## src/rtl/alu_muldiv_ctrl.sv

```systemverilog
`default_nettype none
// ============================================================================
//  Module   : alu_muldiv_ctrl
//  Purpose  : ALU control decode for the MIPS datapath plus an iterative
//             multiply/divide engine owning the HI/LO registers.
//             Handles mult, multu, div, divu (WIDTH iterations + 1 fix-up
//             cycle), mthi/mtlo (single edge) and mfhi/mflo (read only).
//  Ports    : CLK, RST (async, active-low)
//             Valid, ALUOP[1:0], Funct[5:0], SrcA, SrcB  - instruction in
//             ALUControl[3:0]                            - ALU select (comb)
//             Busy                                       - engine running
//             Stall                                      - hold instruction
//             HiLoRead, HiLoOut                          - mfhi/mflo result
//             HI, LO                                     - architectural regs
//  Revision : 1.0  initial release
// ============================================================================
module alu_muldiv_ctrl #(
    parameter int WIDTH = 32
) (
    input  logic             CLK,
    input  logic             RST,
    input  logic             Valid,
    input  logic [1:0]       ALUOP,
    input  logic [5:0]       Funct,
    input  logic [WIDTH-1:0] SrcA,
    input  logic [WIDTH-1:0] SrcB,
    output logic [3:0]       ALUControl,
    output logic             Busy,
    output logic             Stall,
    output logic             HiLoRead,
    output logic [WIDTH-1:0] HiLoOut,
    output logic [WIDTH-1:0] HI,
    output logic [WIDTH-1:0] LO
);

    localparam logic [5:0] c_F_MFHI = 6'b010000;
    localparam logic [5:0] c_F_MTHI = 6'b010001;
    localparam logic [5:0] c_F_MFLO = 6'b010010;
    localparam logic [5:0] c_F_MTLO = 6'b010011;
    localparam int         c_CNT_W  = $clog2(WIDTH);
    localparam logic [c_CNT_W-1:0] c_CNT_INIT = c_CNT_W'(WIDTH - 1);
    localparam logic [c_CNT_W-1:0] c_CNT_ONE  = c_CNT_W'(1);

    typedef enum logic [1:0] {
        S_IDLE = 2'b00,
        S_MUL  = 2'b01,
        S_DIV  = 2'b10,
        S_FIN  = 2'b11
    } state_t;

    state_t             r_state;
    state_t             w_next;
    logic [c_CNT_W-1:0] r_count;
    logic [WIDTH:0]     r_acc_hi;   // partial product high / partial remainder
    logic [WIDTH-1:0]   r_acc_lo;   // multiplier bits / dividend-then-quotient
    logic [WIDTH-1:0]   r_opb;      // |multiplicand| or |divisor|
    logic               r_neg_q;    // negate product / quotient at fix-up
    logic               r_neg_r;    // negate remainder (dividend sign)
    logic               r_dz;       // divide by zero
    logic               r_is_div;
    logic [WIDTH-1:0]   r_hi;
    logic [WIDTH-1:0]   r_lo;

    // ------------------------------------------------------------------
    // Decode
    // ------------------------------------------------------------------
    logic w_rtype, w_hilo, w_accept, w_is_mul, w_is_div, w_signed;

    assign w_rtype  = (ALUOP == 2'b10);
    assign w_hilo   = w_rtype & ((Funct[5:2] == 4'b0100) | (Funct[5:2] == 4'b0110));
    assign w_accept = Valid & w_hilo & ~Busy;
    assign w_is_mul = (Funct[5:1] == 5'b01100);
    assign w_is_div = (Funct[5:1] == 5'b01101);
    assign w_signed = ~Funct[0];

    always_comb begin
        ALUControl = 4'b0000;
        if (ALUOP == 2'b00) begin
            ALUControl = 4'b0010;
        end else if (ALUOP[0]) begin
            ALUControl = 4'b0110;
        end else begin
            case (Funct)
                6'b100000: ALUControl = 4'b0010;
                6'b100010: ALUControl = 4'b0110;
                6'b100100: ALUControl = 4'b0000;
                6'b100101: ALUControl = 4'b0001;
                6'b100111: ALUControl = 4'b1100;
                6'b101010: ALUControl = 4'b0111;
                default:   ALUControl = 4'b0000;
            endcase
        end
    end

    assign Busy     = (r_state != S_IDLE);
    assign Stall    = Busy & Valid & w_hilo;
    assign HiLoRead = Valid & w_rtype & ((Funct == c_F_MFHI) | (Funct == c_F_MFLO)) & ~Stall;
    assign HiLoOut  = (Funct == c_F_MFHI) ? r_hi : r_lo;
    assign HI       = r_hi;
    assign LO       = r_lo;

    // ------------------------------------------------------------------
    // Datapath step / fix-up values
    // ------------------------------------------------------------------
    logic [WIDTH-1:0]   w_abs_a, w_abs_b;
    logic [WIDTH:0]     w_mul_sum;
    logic [WIDTH:0]     w_div_shift, w_div_trial;
    logic [2*WIDTH-1:0] w_prod, w_prod_fix;
    logic [WIDTH-1:0]   w_quo_fix, w_rem_fix;

    assign w_abs_a = (w_signed & SrcA[WIDTH-1]) ? -SrcA : SrcA;
    assign w_abs_b = (w_signed & SrcB[WIDTH-1]) ? -SrcB : SrcB;

    // Shift-add: add multiplicand when the current multiplier LSB is set,
    // then shift the {acc_hi, acc_lo} pair right by one.
    assign w_mul_sum = r_acc_hi + (r_acc_lo[0] ? {1'b0, r_opb} : {(WIDTH+1){1'b0}});

    // Restoring divide: bring in the next dividend bit, try the subtract.
    assign w_div_shift = {r_acc_hi[WIDTH-1:0], r_acc_lo[WIDTH-1]};
    assign w_div_trial = w_div_shift - {1'b0, r_opb};

    assign w_prod     = {r_acc_hi[WIDTH-1:0], r_acc_lo};
    assign w_prod_fix = r_neg_q ? -w_prod : w_prod;
    // Divide by zero leaves the magnitude remainder equal to |dividend|, so
    // the ordinary remainder sign fix already yields SrcA; only LO is forced.
    assign w_quo_fix  = r_dz ? {WIDTH{1'b1}} : (r_neg_q ? -r_acc_lo : r_acc_lo);
    assign w_rem_fix  = r_neg_r ? -r_acc_hi[WIDTH-1:0] : r_acc_hi[WIDTH-1:0];

    // ------------------------------------------------------------------
    // FSM
    // ------------------------------------------------------------------
    always_comb begin
        w_next = r_state;
        case (r_state)
            S_IDLE: begin
                if (w_accept & w_is_mul)      w_next = S_MUL;
                else if (w_accept & w_is_div) w_next = S_DIV;
            end
            S_MUL:   if (r_count == '0) w_next = S_FIN;
            S_DIV:   if (r_count == '0) w_next = S_FIN;
            S_FIN:   w_next = S_IDLE;
            default: w_next = S_IDLE;
        endcase
    end

    always_ff @(posedge CLK or negedge RST) begin
        if (!RST) begin
            r_state  <= S_IDLE;
            r_count  <= '0;
            r_acc_hi <= '0;
            r_acc_lo <= '0;
            r_opb    <= '0;
            r_neg_q  <= 1'b0;
            r_neg_r  <= 1'b0;
            r_dz     <= 1'b0;
            r_is_div <= 1'b0;
            r_hi     <= '0;
            r_lo     <= '0;
        end else begin
            r_state <= w_next;
            case (r_state)
                S_IDLE: begin
                    if (w_accept & (w_is_mul | w_is_div)) begin
                        r_count  <= c_CNT_INIT;
                        r_acc_hi <= '0;
                        r_acc_lo <= w_abs_a;
                        r_opb    <= w_abs_b;
                        r_is_div <= w_is_div;
                        r_dz     <= w_is_div & (SrcB == '0);
                        r_neg_q  <= w_signed & (SrcA[WIDTH-1] ^ SrcB[WIDTH-1]);
                        r_neg_r  <= w_signed & SrcA[WIDTH-1];
                    end
                    if (w_accept & (Funct == c_F_MTHI)) r_hi <= SrcA;
                    if (w_accept & (Funct == c_F_MTLO)) r_lo <= SrcA;
                end
                S_MUL: begin
                    r_acc_hi <= {1'b0, w_mul_sum[WIDTH:1]};
                    r_acc_lo <= {w_mul_sum[0], r_acc_lo[WIDTH-1:1]};
                    if (r_count != '0) r_count <= r_count - c_CNT_ONE;
                end
                S_DIV: begin
                    if (!w_div_trial[WIDTH]) begin
                        r_acc_hi <= {1'b0, w_div_trial[WIDTH-1:0]};
                        r_acc_lo <= {r_acc_lo[WIDTH-2:0], 1'b1};
                    end else begin
                        r_acc_hi <= {1'b0, w_div_shift[WIDTH-1:0]};
                        r_acc_lo <= {r_acc_lo[WIDTH-2:0], 1'b0};
                    end
                    if (r_count != '0) r_count <= r_count - c_CNT_ONE;
                end
                S_FIN: begin
                    if (r_is_div) begin
                        r_hi <= w_rem_fix;
                        r_lo <= w_quo_fix;
                    end else begin
                        r_hi <= w_prod_fix[2*WIDTH-1:WIDTH];
                        r_lo <= w_prod_fix[WIDTH-1:0];
                    end
                end
                default: ;
            endcase
        end
    end

endmodule
`default_nettype wire

```

## config.mk

```make
export PLATFORM = ihp-sg13g2
export DESIGN_NAME = alu_muldiv_ctrl
export DESIGN_NICKNAME = d
export VERILOG_FILES = /design/src/rtl/alu_muldiv_ctrl.sv
export SDC_FILE = /design/constraint.sdc
export NUM_CORES = 1
export LEC_CHECK = 0
export BUFFER_PORTS_ARGS = -buffer_cell sg13g2_buf_2
export CORE_MARGIN = 20
export CORE_UTILIZATION = 30
export CTS_CLUSTER_DIAMETER = 40
export DETAILED_ROUTE_END_ITERATION = 7
export PLACE_DENSITY = 0.44
export SYNTH_ARGS = -nofsm -noshare
export SYNTH_HDL_FRONTEND = slang
export SYNTH_SLANG_ARGS = --single-unit
```

## constraint.sdc

```tcl
create_clock -name CLK -period 4.2 [get_ports CLK]
set_clock_uncertainty 0.05 [all_clocks]
set_input_delay 0 -clock CLK [delete_from_list [all_inputs] [get_ports CLK]]
set_output_delay 0 -clock CLK [all_outputs]
set_load 0.02 [all_outputs]
```

# Yosys cells after proc, flatten, opt, wreduce, memory -nomap -nowiden
# Cells that the tools add are included.
# Widths: inputs -> output; s select.
# word_totals
register_bits,172
in_bits,75
word_cells,112
# classes
add_sub_neg,8
eq_ne,23
n_mux,30
bitwise,24
n_reduce_logical,16
# op_table
op,count
$mux 32,13
$neg 32->32,4
$pmux 32 s2,2
$pmux 33 s3,1
$pmux 32 s3,1
$mux 64,1
$neg 64->64,1
$add 33x32->33,1
$mux 33,1
$sub 33x32->33,1
$logic_not 32->1,1
$eq 6x6->1 const B,5
$eq 6x5->1 const B,4
$pmux 4 s5,1
$and 1x1->1,17
$eq 5x4->1 const B,2
$mux 5,2
$pmux 5 s2,1
$reduce_and 2->1,5
$eq 4x3->1 const B,2
$mux 4,2
$eq 2x2->1 const B,3
$mux 2,3
$ne 2x2->1 const B,3
16 further kinds,24

# Depth between registers and ports, before layout
# Gate-level depths: netlist (run 1).
# depth
depth_word,9
depth_mapped,24

# Least setup slack after synthesis (run 1)
# Ideal clock, no wire load.
# synth_path
path_kind,register to register
startpoint,reg r_acc_lo[0]
endpoint,reg r_hi[29] (netlist: HI[29])
arrival_time_ps,2846
required_ps,4024
slack_ps,1178
stages_incl_launch_ff,25
n_path_buf,7
period_less_slack_ps,3022
cell_sequence,dfrbpq_1 buf_8 or4_1 buf_4 or4_1 buf_4 nor4_2 nand3_1 nand3b_1 nand3b_1 buf_4 nor4_2 nand2_2 or4_1 buf_4 or4_1 o21ai_1 buf_8 nor2b_2 buf_8 nand2b_2 nor4_2 nor2_1 xnor2_1 a21oi_1
# synth_between
elab_chain_cells,4
# synth_lines
element,line_no,source
start: declaration,55,logic [WIDTH-1:0] r_acc_lo;
start signal: assignment,166,r_acc_lo <= w_abs_a;
start signal: assignment,178,"r_acc_lo <= {w_mul_sum[0], r_acc_lo[WIDTH-1:1]};"
start signal: assignment,184,"r_acc_lo <= {r_acc_lo[WIDTH-2:0], 1'b1};"
$neg 64->64,123,assign w_prod_fix = r_neg_q ? -w_prod : w_prod;
$mux 64,123,
$mux 32,192,if (r_is_div) begin
$pmux 32 s2,161,case (r_state)
end signal: assignment,173,if (w_accept & (Funct == c_F_MTHI)) r_hi <= SrcA;
end signal: assignment,193,r_hi <= w_rem_fix;
end signal: assignment,196,r_hi <= w_prod_fix[2*WIDTH-1:WIDTH];
end: declaration,61,logic [WIDTH-1:0] r_hi;
# No other way between the ends.
# A chain may end at the register's enable or synchronous reset.

# Final worst setup path (run 1)
# layout_path
startpoint,reg r_acc_lo[0]
endpoint,reg r_acc_hi[28]
# layout_between
elab_chain_cells,3
# layout_lines
element,line_no,source
$mux 32,116,"assign w_mul_sum = r_acc_hi + (r_acc_lo[0] ? {1'b0, r_opb} : {(WIDTH+1){1'b0}});"
$add 33x32->33,116,
$pmux 33 s3,161,
end signal: assignment,177,"r_acc_hi <= {1'b0, w_mul_sum[WIDTH:1]};"
end signal: assignment,183,"r_acc_hi <= {1'b0, w_div_trial[WIDTH-1:0]};"
end signal: assignment,186,"r_acc_hi <= {1'b0, w_div_shift[WIDTH-1:0]};"
end: declaration,54,logic [WIDTH:0] r_acc_hi;
# No other way between the ends.

==> results.cfg, run 1 <==
[die]
die_w_um = 349
die_area_um2 = 122000
start_util_pct = 30.4
pin_count = 178
die_y_um = 349
rows = 81
well_tap_count = 0
core_um2 = 94600

[power]
p_leak_nw = 3990
p_clk_share_pct = 25.4
power_density_nw_per_um2 = 283
vdd_ir_drop_max_mv = 12.7
p_total_w = 0.00943
p_sw_w = 0.00331
p_int_w = 0.00612
switching_share_pct = 35.1
comb_power_share_pct = 39.6
seqPwrFrac_pct = 35.0

[final_layout]
fin_area_um2 = 33300
final_common_cell = o21ai_1
fillers = 6358
most-common-layout-cells = o21ai_1 (265), buf_1 (241), xnor2_1 (186), buf_2 (183), nand2_1 (182)
areaGrowthSynthToFinish_pct = 16.0
drive_gt1_share_pct = 10.4
layout.nets = 2551
diodes = 0

[sta]
setup_viol = 0
fmax_mhz = 258
fin_tns_setup_ps = 0
period_share_pct = 92.3
slew_viol_final = 0
worst_slack_ps = 322
layout_min_cycle_time_ps = 3880
hold_ws_ps = 77.5
rsz0062_at_grt = no
hold_violations = 0
worst_pin_slew_ps = 624
drv_fanout = 1
relSlewSlack_pct = 75.1

[critical_path]
path_max_fanout = 8
path_buf_inv = 8
required_ps = 4310
crit_family = buffers and inverters
r2r-start = r_acc_lo[0]$_DFFE_PN0P_
critPathArrivalTime_ps = 3990
start_kind = register
cp-end-kind = register
r2r_setup_slack_ps = 320
crit_top_cell = buf_1
reg2reg_to = r_acc_hi[28]$_DFFE_PN0P_
critPathMaxStageDelay_ps = 370
r2r_cells = 23
worstSetupPathType = reg -> reg
cp_slowest_cell = nor4_1
path_cells = buf_2 -> buf_1 -> buf_1 -> buf_1 -> buf_2 -> buf_1 -> buf_1 -> buf_1 -> a21oi_1 -> nor4_1 -> o21ai_1 -> nand2b_1 -> nand3_1 -> a21oi_1 -> a221oi_1 -> a21o_1 -> and4_1 -> o21ai_1 -> a22oi_1 -> o21ai_1 -> a21oi_1 -> o21ai_1 -> nand4_1

[clock_network]
cts.clk_slew.worst_paths_ps = 20
clockRootBuffer = buf_16
post-cts-setup-buffers = 0
max-clock-path-buffers = 3
cts_max_level = 5
clock-sinks = 171
cts_tree = done
numCtsBuffers = 49
clk_latency_ps = 310

[synthesis]
synthMuxAreaShare_pct = 4.05
yosysWarnings = 1
synth_seq_cells = 171
synth_simple_gate_area_share_pct = 23.1
synth_comb_area_leader = simple AND/OR/NAND/NOR gates
syn_area_um2 = 28700
synth_xor_area_share_pct = 12.2
synth_nets = 2290
yosysSeqAreaShare_pct = 29.2
ys_types = 36
synth-compound-area-share_pct = 21.2
ys_dominant_reg_cell = dfrbpq_1
syn_area_per_cell_um2 = 13.0
syn_inst = 2215

[worst_hold_path]
worstHoldStart = Funct[5]
min-delay-path-class = in -> reg
holdPathStages = 5
min_to = r_dz$_DFFE_PN0P_

[placement]
dp_slack_ps = 427
gp_congestion = 0.505
dpl-instance-area_um2 = 29800
dp_hpwl_mm = 65.7
port-buffer-count = 177

[global_routing]
grt-busiest-layer = Metal2
grt_pass1_vias = 16202
grt_pass1_wl_mm = 119
grt_util_metal4_pct = 0.264
grtUsagemetal3_pct = 14.0
grtUsageTotal_pct = 8.44
overflow = 0
antenna_found_initial = 0
use_metal2_pct = 20.1
grt_max_degree = 17

[detailed_routing]
drc_errors = 0
antenna_left = 0
drtIter0Drc = 902
wire_per_inst_um = 32.3
via_count = 15857
dr.pass1.iters = 5
viasPerCell = 6.38
routed_wl_mm = 80.3

[run_status]
run_status = complete, but fails checks
violations = fanout limit

[job]
cap_violations = 0
worst max-delay path by stage:
| stage | cells after the start | to | from |
|---|---|---|---|
| floorplan | 24 | HI[29]$_DFFE_PN0P_ | r_acc_lo[0]$_DFFE_PN0P_ |
| global placement | 17 | HI[23]$_DFFE_PN0P_ | r_acc_lo[0]$_DFFE_PN0P_ |
| detailed placement | 23 | r_acc_hi[28]$_DFFE_PN0P_ | r_acc_lo[0]$_DFFE_PN0P_ |
| CTS | 23 | r_acc_hi[28]$_DFFE_PN0P_ | r_acc_lo[0]$_DFFE_PN0P_ |
| global route | 23 | r_acc_hi[28]$_DFFE_PN0P_ | r_acc_lo[0]$_DFFE_PN0P_ |
| finish | 23 | r_acc_hi[28]$_DFFE_PN0P_ | r_acc_lo[0]$_DFFE_PN0P_ |
kinds of logic after synthesis:
kind of cell | count (synthesis)
and+or+nand+nor | 758
AOI/OAI and AO/OA | 602
buffers and inverters | 380
xor gates and xnor gates | 241
DFF | 171
muxes | 63
synth_stat cells (all sizes together) (52+ instances only):
| cell type | number | area, um^2 |
|---|---|---|
| nand2b | 89 | 818 |
| o21ai | 265 | 2400 |
| dfrbpq | 171 | 8380 |
| xor2 | 55 | 798 |
| mux2 | 62 | 1120 |
| xnor2 | 186 | 2700 |
| nand2 | 183 | 1330 |
| buf | 298 | 2500 |
| nor2 | 171 | 1250 |
| nand3 | 52 | 472 |
| a21oi | 151 | 1370 |
| a221oi | 68 | 987 |
| inv | 82 | 446 |
| nor3 | 74 | 737 |
| nor2b | 67 | 611 |
| a22oi | 85 | 922 |
power groups by stage:
stage,sequential (W),combinational [W],clock [W]
2_1_floorplan,0.00312,0.00284,0
3_3_place_gp,0.00332,0.00368,0
3_5_place_dp,0.00332,0.00368,0
4_1_cts,0.00331,0.00374,0.00242
5_1_grt,0.00337,0.00414,0.00250
6_report,0.00330,0.00373,0.00240
worst min-delay path: stages:
cell and delay (ps):
buf_2 60, nor3_1 90, buf_1 120, nand4_1 60, o21ai_1 50
per-stage QoR:
| stage | util, % | cells |
|---|---|---|
| after global placement | 31.4 | 2347 |
| after detailed placement | 31.4 | 2347 |
| after floorplan | - | 2215 |
| after CTS | 35.2 | 2485 |
| after global routing | 35.2 | 2485 |
| final | 35.2 | 2485 |
layout make-up:
class / instances / area [um^2] / area share, %
Multi-Input combinational cell: 1664 / 17400 / 52.2
Inverter: 82 / 446 / 1.34
Clock inverter: 11 / 59.9 / 0.180
Timing Repair Buffer: 508 / 4810 / 14.4
Sequential cell: 171 / 8380 / 25.1
Clock buffer: 49 / 2220 / 6.67
what timing repair did:
action | CTS | global route
endpoints found under the hold margin | 128 | 0
hold buffers | 78 | 0
gates resized for setup | 0 | 0
flip-flops by register name (all words and copies together) (netlist names):
signal    count
HI           32
LO           32
r_acc_hi     32
r_acc_lo     32
r_count       5
r_dz          1
r_is_div      1
r_neg_q       1
r_neg_r       1
r_opb        32
r_state       2
layer usage:
metal	share of wire, %	up-vias	wire length [um]
Metal5	0.041	-	33
Metal4	3.4	8	2700
Metal3	46	370	36700
Metal2	51	7297	40800
Metal1	-	8182	-
Power figures use the tool's default switching activity.
==> inputs of run 2 (changes only) <==
--- a/config.mk
+++ b/config.mk
@@ -11,6 +11,7 @@
 export CTS_CLUSTER_DIAMETER = 40
 export DETAILED_ROUTE_END_ITERATION = 7
 export PLACE_DENSITY = 0.44
+export SLEW_MARGIN = 20
 export SYNTH_ARGS = -nofsm -noshare
 export SYNTH_HDL_FRONTEND = slang
 export SYNTH_SLANG_ARGS = --single-unit
==> constraint.sdc (replaced) <==
create_clock -name CLK -period 4.2 [get_ports CLK]
set_clock_uncertainty 0.05 [all_clocks]
set_input_delay 0.21 -clock CLK [delete_from_list [all_inputs] [get_ports CLK]]
set_output_delay 0.21 -clock CLK [all_outputs]
set_load 0.02 [all_outputs]
==> run 2 against run 1 <==
- the run still ends with fanout limit unresolved
- hold slack improved by 2.3 ps
- worst setup slack improved by 280 ps
- die area unchanged
- design area decreased by 4.0%
- sequential share of layout area increased by 1.1 points
- first-iteration DRC count decreased by 3.7%
- sequential power about the same
- final cell count decreased by 3.1%
- power decreased by 0.66%
- flip-flop and latch count unchanged
- via count decreased by 0.65%
- count of clock-buffer cells in the layout unchanged
- critical path type unchanged
- largest power group unchanged
==> results.cfg, run 2 (synthesis results as in run 1) <==
[sta]
relSlewSlack_pct = 62.3
fmax_mhz = 278
hold_ws_ps = 79.8
fin_tns_setup_ps = 0
worst_pin_slew_ps = 944
period_share_pct = 85.6
hold_violations = 0
drv_fanout = 1
rsz0062_at_grt = no
slew_viol_final = 0
setup_viol = 0
layout_min_cycle_time_ps = 3600

[power]
vdd_ir_drop_max_mv = 11.9
switching_share_pct = 35.2
p_int_w = 0.00606
p_leak_nw = 4050
comb_power_share_pct = 39.2
p_clk_share_pct = 25.7
p_sw_w = 0.00330
power_density_nw_per_um2 = 293
seqPwrFrac_pct = 35.1

[clock_network]
cts_max_level = 5
post-cts-setup-buffers = 0
post_cts_resize_count = 0
numCtsBuffers = 49
clockRootBuffer = buf_16
cts_tree = done
cts_hold_buf = 0
cts.clk_slew.worst_paths_ps = 20
clock-sinks = 171
clk_latency_ps = 300
max-clock-path-buffers = 3

[global_routing]
grt_pass1_vias = 15962
grtUsageTotal_pct = 8.41
overflow = 0
grt_pass1_wl_mm = 118
grt_max_degree = 17
antenna_found_initial = 1

[detailed_routing]
via_count = 15754
antenna_left = 0
routed_wl_mm = 79.8
viasPerCell = 6.54
drc_errors = 0
drtIter0Drc = 869
dr.pass1.iters = 4
wire_per_inst_um = 33.1

[die]
start_util_pct = 30.4
rows = 81
well_tap_count = 0
core_um2 = 94600
die_area_um2 = 122000
pin_count = 178
die_w_um = 349
die_y_um = 349

[job]
cap_violations = 0

[final_layout]
areaGrowthSynthToFinish_pct = 11.3
fillers = 6402
diodes = 0
final_common_cell = o21ai_1
layout.nets = 2475
most-common-layout-cells = o21ai_1 (265), buf_1 (251), xnor2_1 (186), nand2_1 (182), buf_2 (181)
drive_gt1_share_pct = 10.4

[critical_path]
crit_top_cell = or4_1
worstSetupPathType = reg -> reg
path_max_fanout = 8
cp-end-kind = register
start_kind = register
r2r_setup_slack_ps = 600
cp_slowest_cell = or4_1
required_ps = 4320
critPathMaxStageDelay_ps = 310
critPathArrivalTime_ps = 3720
path_cells = or4_1 -> or4_1 -> nor4_2 -> nand3_1 -> nand3b_1 -> nand3b_1 -> nor4_2 -> nand2_2 -> or4_1 -> or4_1 -> o21ai_1 -> buf_1 -> buf_1 -> o21ai_1 -> xnor2_1 -> o21ai_1

[placement]
gp_congestion = 0.512
port-buffer-count = 177
dp_hpwl_mm = 65.9

[run_status]
violations = fanout limit
run_status = complete, but fails checks

[worst_hold_path]
min-delay-path-class = in -> reg
[run 2: critical path, delay by kind of cell, from the launching register on]
family	cells	cell delay [ps]
xor gates and xnor gates	1	150
buffers and inverters	2	430
DFF	1	260
AOI/OAI and AO/OA	3	440
and+or+nand+nor	10	2130
[run 2: power by group through the flow]
stage	clock [W]	sequential (W)	combinational [W]
final	0.00240	0.00329	0.00368
after global routing	0.00250	0.00336	0.00408
after CTS	0.00242	0.00330	0.00369
after detailed placement	0	0.00331	0.00368
after global placement	0	0.00331	0.00367
after floorplan	0	0.00312	0.00284
[run 2: layout make-up]
cell class	instances	area, um^2	share of cell area (%)
clock buffer	49	2220	6.95
inverter	82	446	1.40
sequential	171	8380	26.2
multi-input combinational	1664	17400	54.4
timing repair buffer	432	3460	10.8
clock inverter	11	59.9	0.187
[run 2: worst paths after layout]
kind                                         startpoint                    end  cells after the start
worst max-delay path            r_acc_lo[0]$_DFFE_PN0P_      HI[5]$_DFFE_PN0P_                     16
worst min-delay path                           SrcB[19]  r_opb[19]$_DFFE_PN0P_                      3
worst max register to register  r_acc_lo[0]$_DFFE_PN0P_      HI[5]$_DFFE_PN0P_                     16
worst min register to register    r_opb[16]$_DFFE_PN0P_  r_opb[16]$_DFFE_PN0P_                      2
max in group asynchronous                           RST      LO[5]$_DFFE_PN0P_                      5
min in group asynchronous                           RST  r_opb[17]$_DFFE_PN0P_                      2
[run 2: metal layers]
| layer | vias to the layer above | track usage, % | wire (um) |
|---|---|---|---|
| Metal3 | 334 | 14.2 | 37200 |
| Metal2 | 7398 | 19.6 | 40100 |
| Metal4 | 0 | 0.347 | 2460 |
| Metal5 | - | 0 | 0 |
| Metal1 | 8022 | - | - |
[run 2: per-stage QoR]
| stage | area [um^2] | instances | power [W] | utilization [%] | setup WS (ps) |
|---|---|---|---|---|---|
| after floorplan | 28700 | 2215 | 0.00596 | - | 1180 |
| after global placement | 29700 | 2349 | 0.00698 | 31.4 | 613 |
| after detailed placement | 29700 | 2349 | 0.00699 | 31.4 | 582 |
| after CTS | 32000 | 2409 | 0.00941 | 33.8 | 584 |
| after global routing | 32000 | 2409 | 0.00993 | 33.8 | 273 |
| final | 32000 | 2409 | 0.00937 | 33.8 | 605 |
==> inputs of run 3 (changes only) <==
--- a/config.mk
+++ b/config.mk
@@ -7,10 +7,10 @@
 export LEC_CHECK = 0
 export BUFFER_PORTS_ARGS = -buffer_cell sg13g2_buf_2
 export CORE_MARGIN = 20
-export CORE_UTILIZATION = 30
+export CORE_UTILIZATION = 49
 export CTS_CLUSTER_DIAMETER = 40
 export DETAILED_ROUTE_END_ITERATION = 7
-export PLACE_DENSITY = 0.44
+export PLACE_DENSITY = 0.79
 export SLEW_MARGIN = 20
 export SYNTH_ARGS = -nofsm -noshare
 export SYNTH_HDL_FRONTEND = slang
==> run 3 against run 2 <==
- the run still ends with fanout limit unresolved
- sequential share of layout area rose by 0.54 points
- final cell count barely moved
- register-to-register slack got worse by 20 ps
- power fell by 7.6%
- design area fell by 2.0%
- critical endpoint is now HI[28]$_DFFE_PN0P_
- routed wire length fell by 13%
- maximum frequency fell by 0.44%
- combinational power barely moved
- count of clock-buffer cells in the layout did not move
==> results.cfg, run 3 (synthesis results as in run 1) <==
[run_status]
run_status = complete, but fails checks
violations = fanout limit

[die]
start_util_pct = 49.9
die_w_um = 282
rows = 63
pin_count = 178
die_area_um2 = 79600
well_tap_count = 0
core_um2 = 57600
die_y_um = 282

[clock_network]
cts_hold_buf = 9
clk_latency_ps = 370
clock-sinks = 171
cts.clk_slew.worst_paths_ps = 30
clockRootBuffer = buf_8
post-cts-setup-buffers = 0
cts_tree = done
post_cts_resize_count = 0
numCtsBuffers = 49
max-clock-path-buffers = 3
cts_max_level = 5

[critical_path]
worstSetupPathType = reg -> reg
start_kind = register
critPathArrivalTime_ps = 3810
cp-end-kind = register
required_ps = 4390
r2r_setup_slack_ps = 590
path_max_fanout = 6

[placement]
dpl-instance-area_um2 = 29600
dp_hpwl_mm = 55.8
port-buffer-count = 177
gp_congestion = 0.559

[final_layout]
areaGrowthSynthToFinish_pct = 9.05
most-common-layout-cells = o21ai_1 (265), buf_1 (241), xnor2_1 (186), nand2_1 (182), buf_2 (179)
diodes = 0
final_common_cell = o21ai_1
drive_gt1_share_pct = 10.3
layout.nets = 2473
fin_area_um2 = 31300

[detailed_routing]
via_count = 16375
antenna_left = 0
routed_wl_mm = 69.2
drtIter0Drc = 1330
drc_errors = 0
wire_per_inst_um = 28.7
dr.pass1.iters = 7
viasPerCell = 6.80

[global_routing]
grt-busiest-layer = Metal2
grtUsageTotal_pct = 11.0
grtUsagemetal3_pct = 18.0
overflow = 0
antenna_found_initial = 0
grt_pass1_wl_mm = 106
grt_pass1_vias = 15438
grt_max_degree = 17
grt_util_metal4_pct = 0.248
use_metal2_pct = 26.7

[sta]
hold_violations = 0
setup_viol = 0
rsz0062_at_grt = no
layout_min_cycle_time_ps = 3610
period_share_pct = 86.0
slew_viol_final = 0
hold_ws_ps = 21.3
drv_fanout = 1
fmax_mhz = 277
fin_tns_setup_ps = 0
worst_pin_slew_ps = 589
relSlewSlack_pct = 76.5

[power]
switching_share_pct = 36.5
vdd_ir_drop_max_mv = 5.09
p_sw_w = 0.00316
p_leak_nw = 1820
seqPwrFrac_pct = 37.7
p_int_w = 0.00549
comb_power_share_pct = 42.5
power_density_nw_per_um2 = 276
p_clk_share_pct = 19.8

[job]
cap_violations = 0

[worst_hold_path]
min-delay-path-class = in -> reg
-- run 3: layer usage --
metal	share of wire (%)	vias up	routed length (um)
Metal1	-	8013	-
Metal2	48	7601	33100
Metal3	46	748	31900
Metal4	5.8	13	4010
Metal5	0.16	-	113
-- run 3: power groups by stage --
| stage | sequential [W] | combinational, W | clock, W |
|---|---|---|---|
| after floorplan | 0.00312 | 0.00284 | 0 |
| after global placement | 0.00325 | 0.00346 | 0 |
| after detailed placement | 0.00327 | 0.00357 | 0 |
| after CTS | 0.00326 | 0.00362 | 0.00171 |
| after global routing | 0.00332 | 0.00400 | 0.00178 |
| final | 0.00326 | 0.00368 | 0.00171 |
-- run 3: worst paths after layout --
kind,startpoint,end,cells past startpoint
max in group asynchronous,RST,HI[6]$_DFFE_PN0P_,6
worst min register to register,r_opb[7]$_DFFE_PN0P_,r_opb[7]$_DFFE_PN0P_,2
min in group asynchronous,RST,r_opb[30]$_DFFE_PN0P_,1
worst max-delay path,r_acc_lo[0]$_DFFE_PN0P_,HI[28]$_DFFE_PN0P_,17
worst min-delay path,SrcB[6],r_opb[6]$_DFFE_PN0P_,3
worst max register to register,r_acc_lo[0]$_DFFE_PN0P_,HI[28]$_DFFE_PN0P_,17
-- run 3: per-stage QoR --
stage	setup WS [ps]	std cells	total power, W	util, %
3_3_place_gp	811	2337	0.00671	51.4
5_1_grt	330	2407	0.00910	54.4
3_5_place_dp	682	2337	0.00684	51.4
6_report	589	2407	0.00865	54.4
4_1_cts	651	2406	0.00858	54.4
2_1_floorplan	1180	2215	0.00596	-
-- run 3: layout make-up --
cell class / count / area [um^2]
clock buffers: 49 / 1500
fillers: 3277 / 26300
clock inverters: 11 / 59.9
flip-flops and latches: 171 / 8380
multi-input cells: 1664 / 17400
repair buffers: 430 / 3540
inverters: 82 / 446
-- run 3: critical path: stages, from the launching register on --
cell and delay (ps):
dfrbpq_1 210, or4_1 280, or4_1 290, nor4_2 230
nand3_1 180, nand3b_1 190, nand3b_1 210, nor4_2 210
nand2_2 130, or4_1 240, or4_1 200, o21ai_1 250
nor2b_2 260, nand2b_2 150, nor3_1 140, nor2_1 70
xnor2_1 110, a21oi_1 80
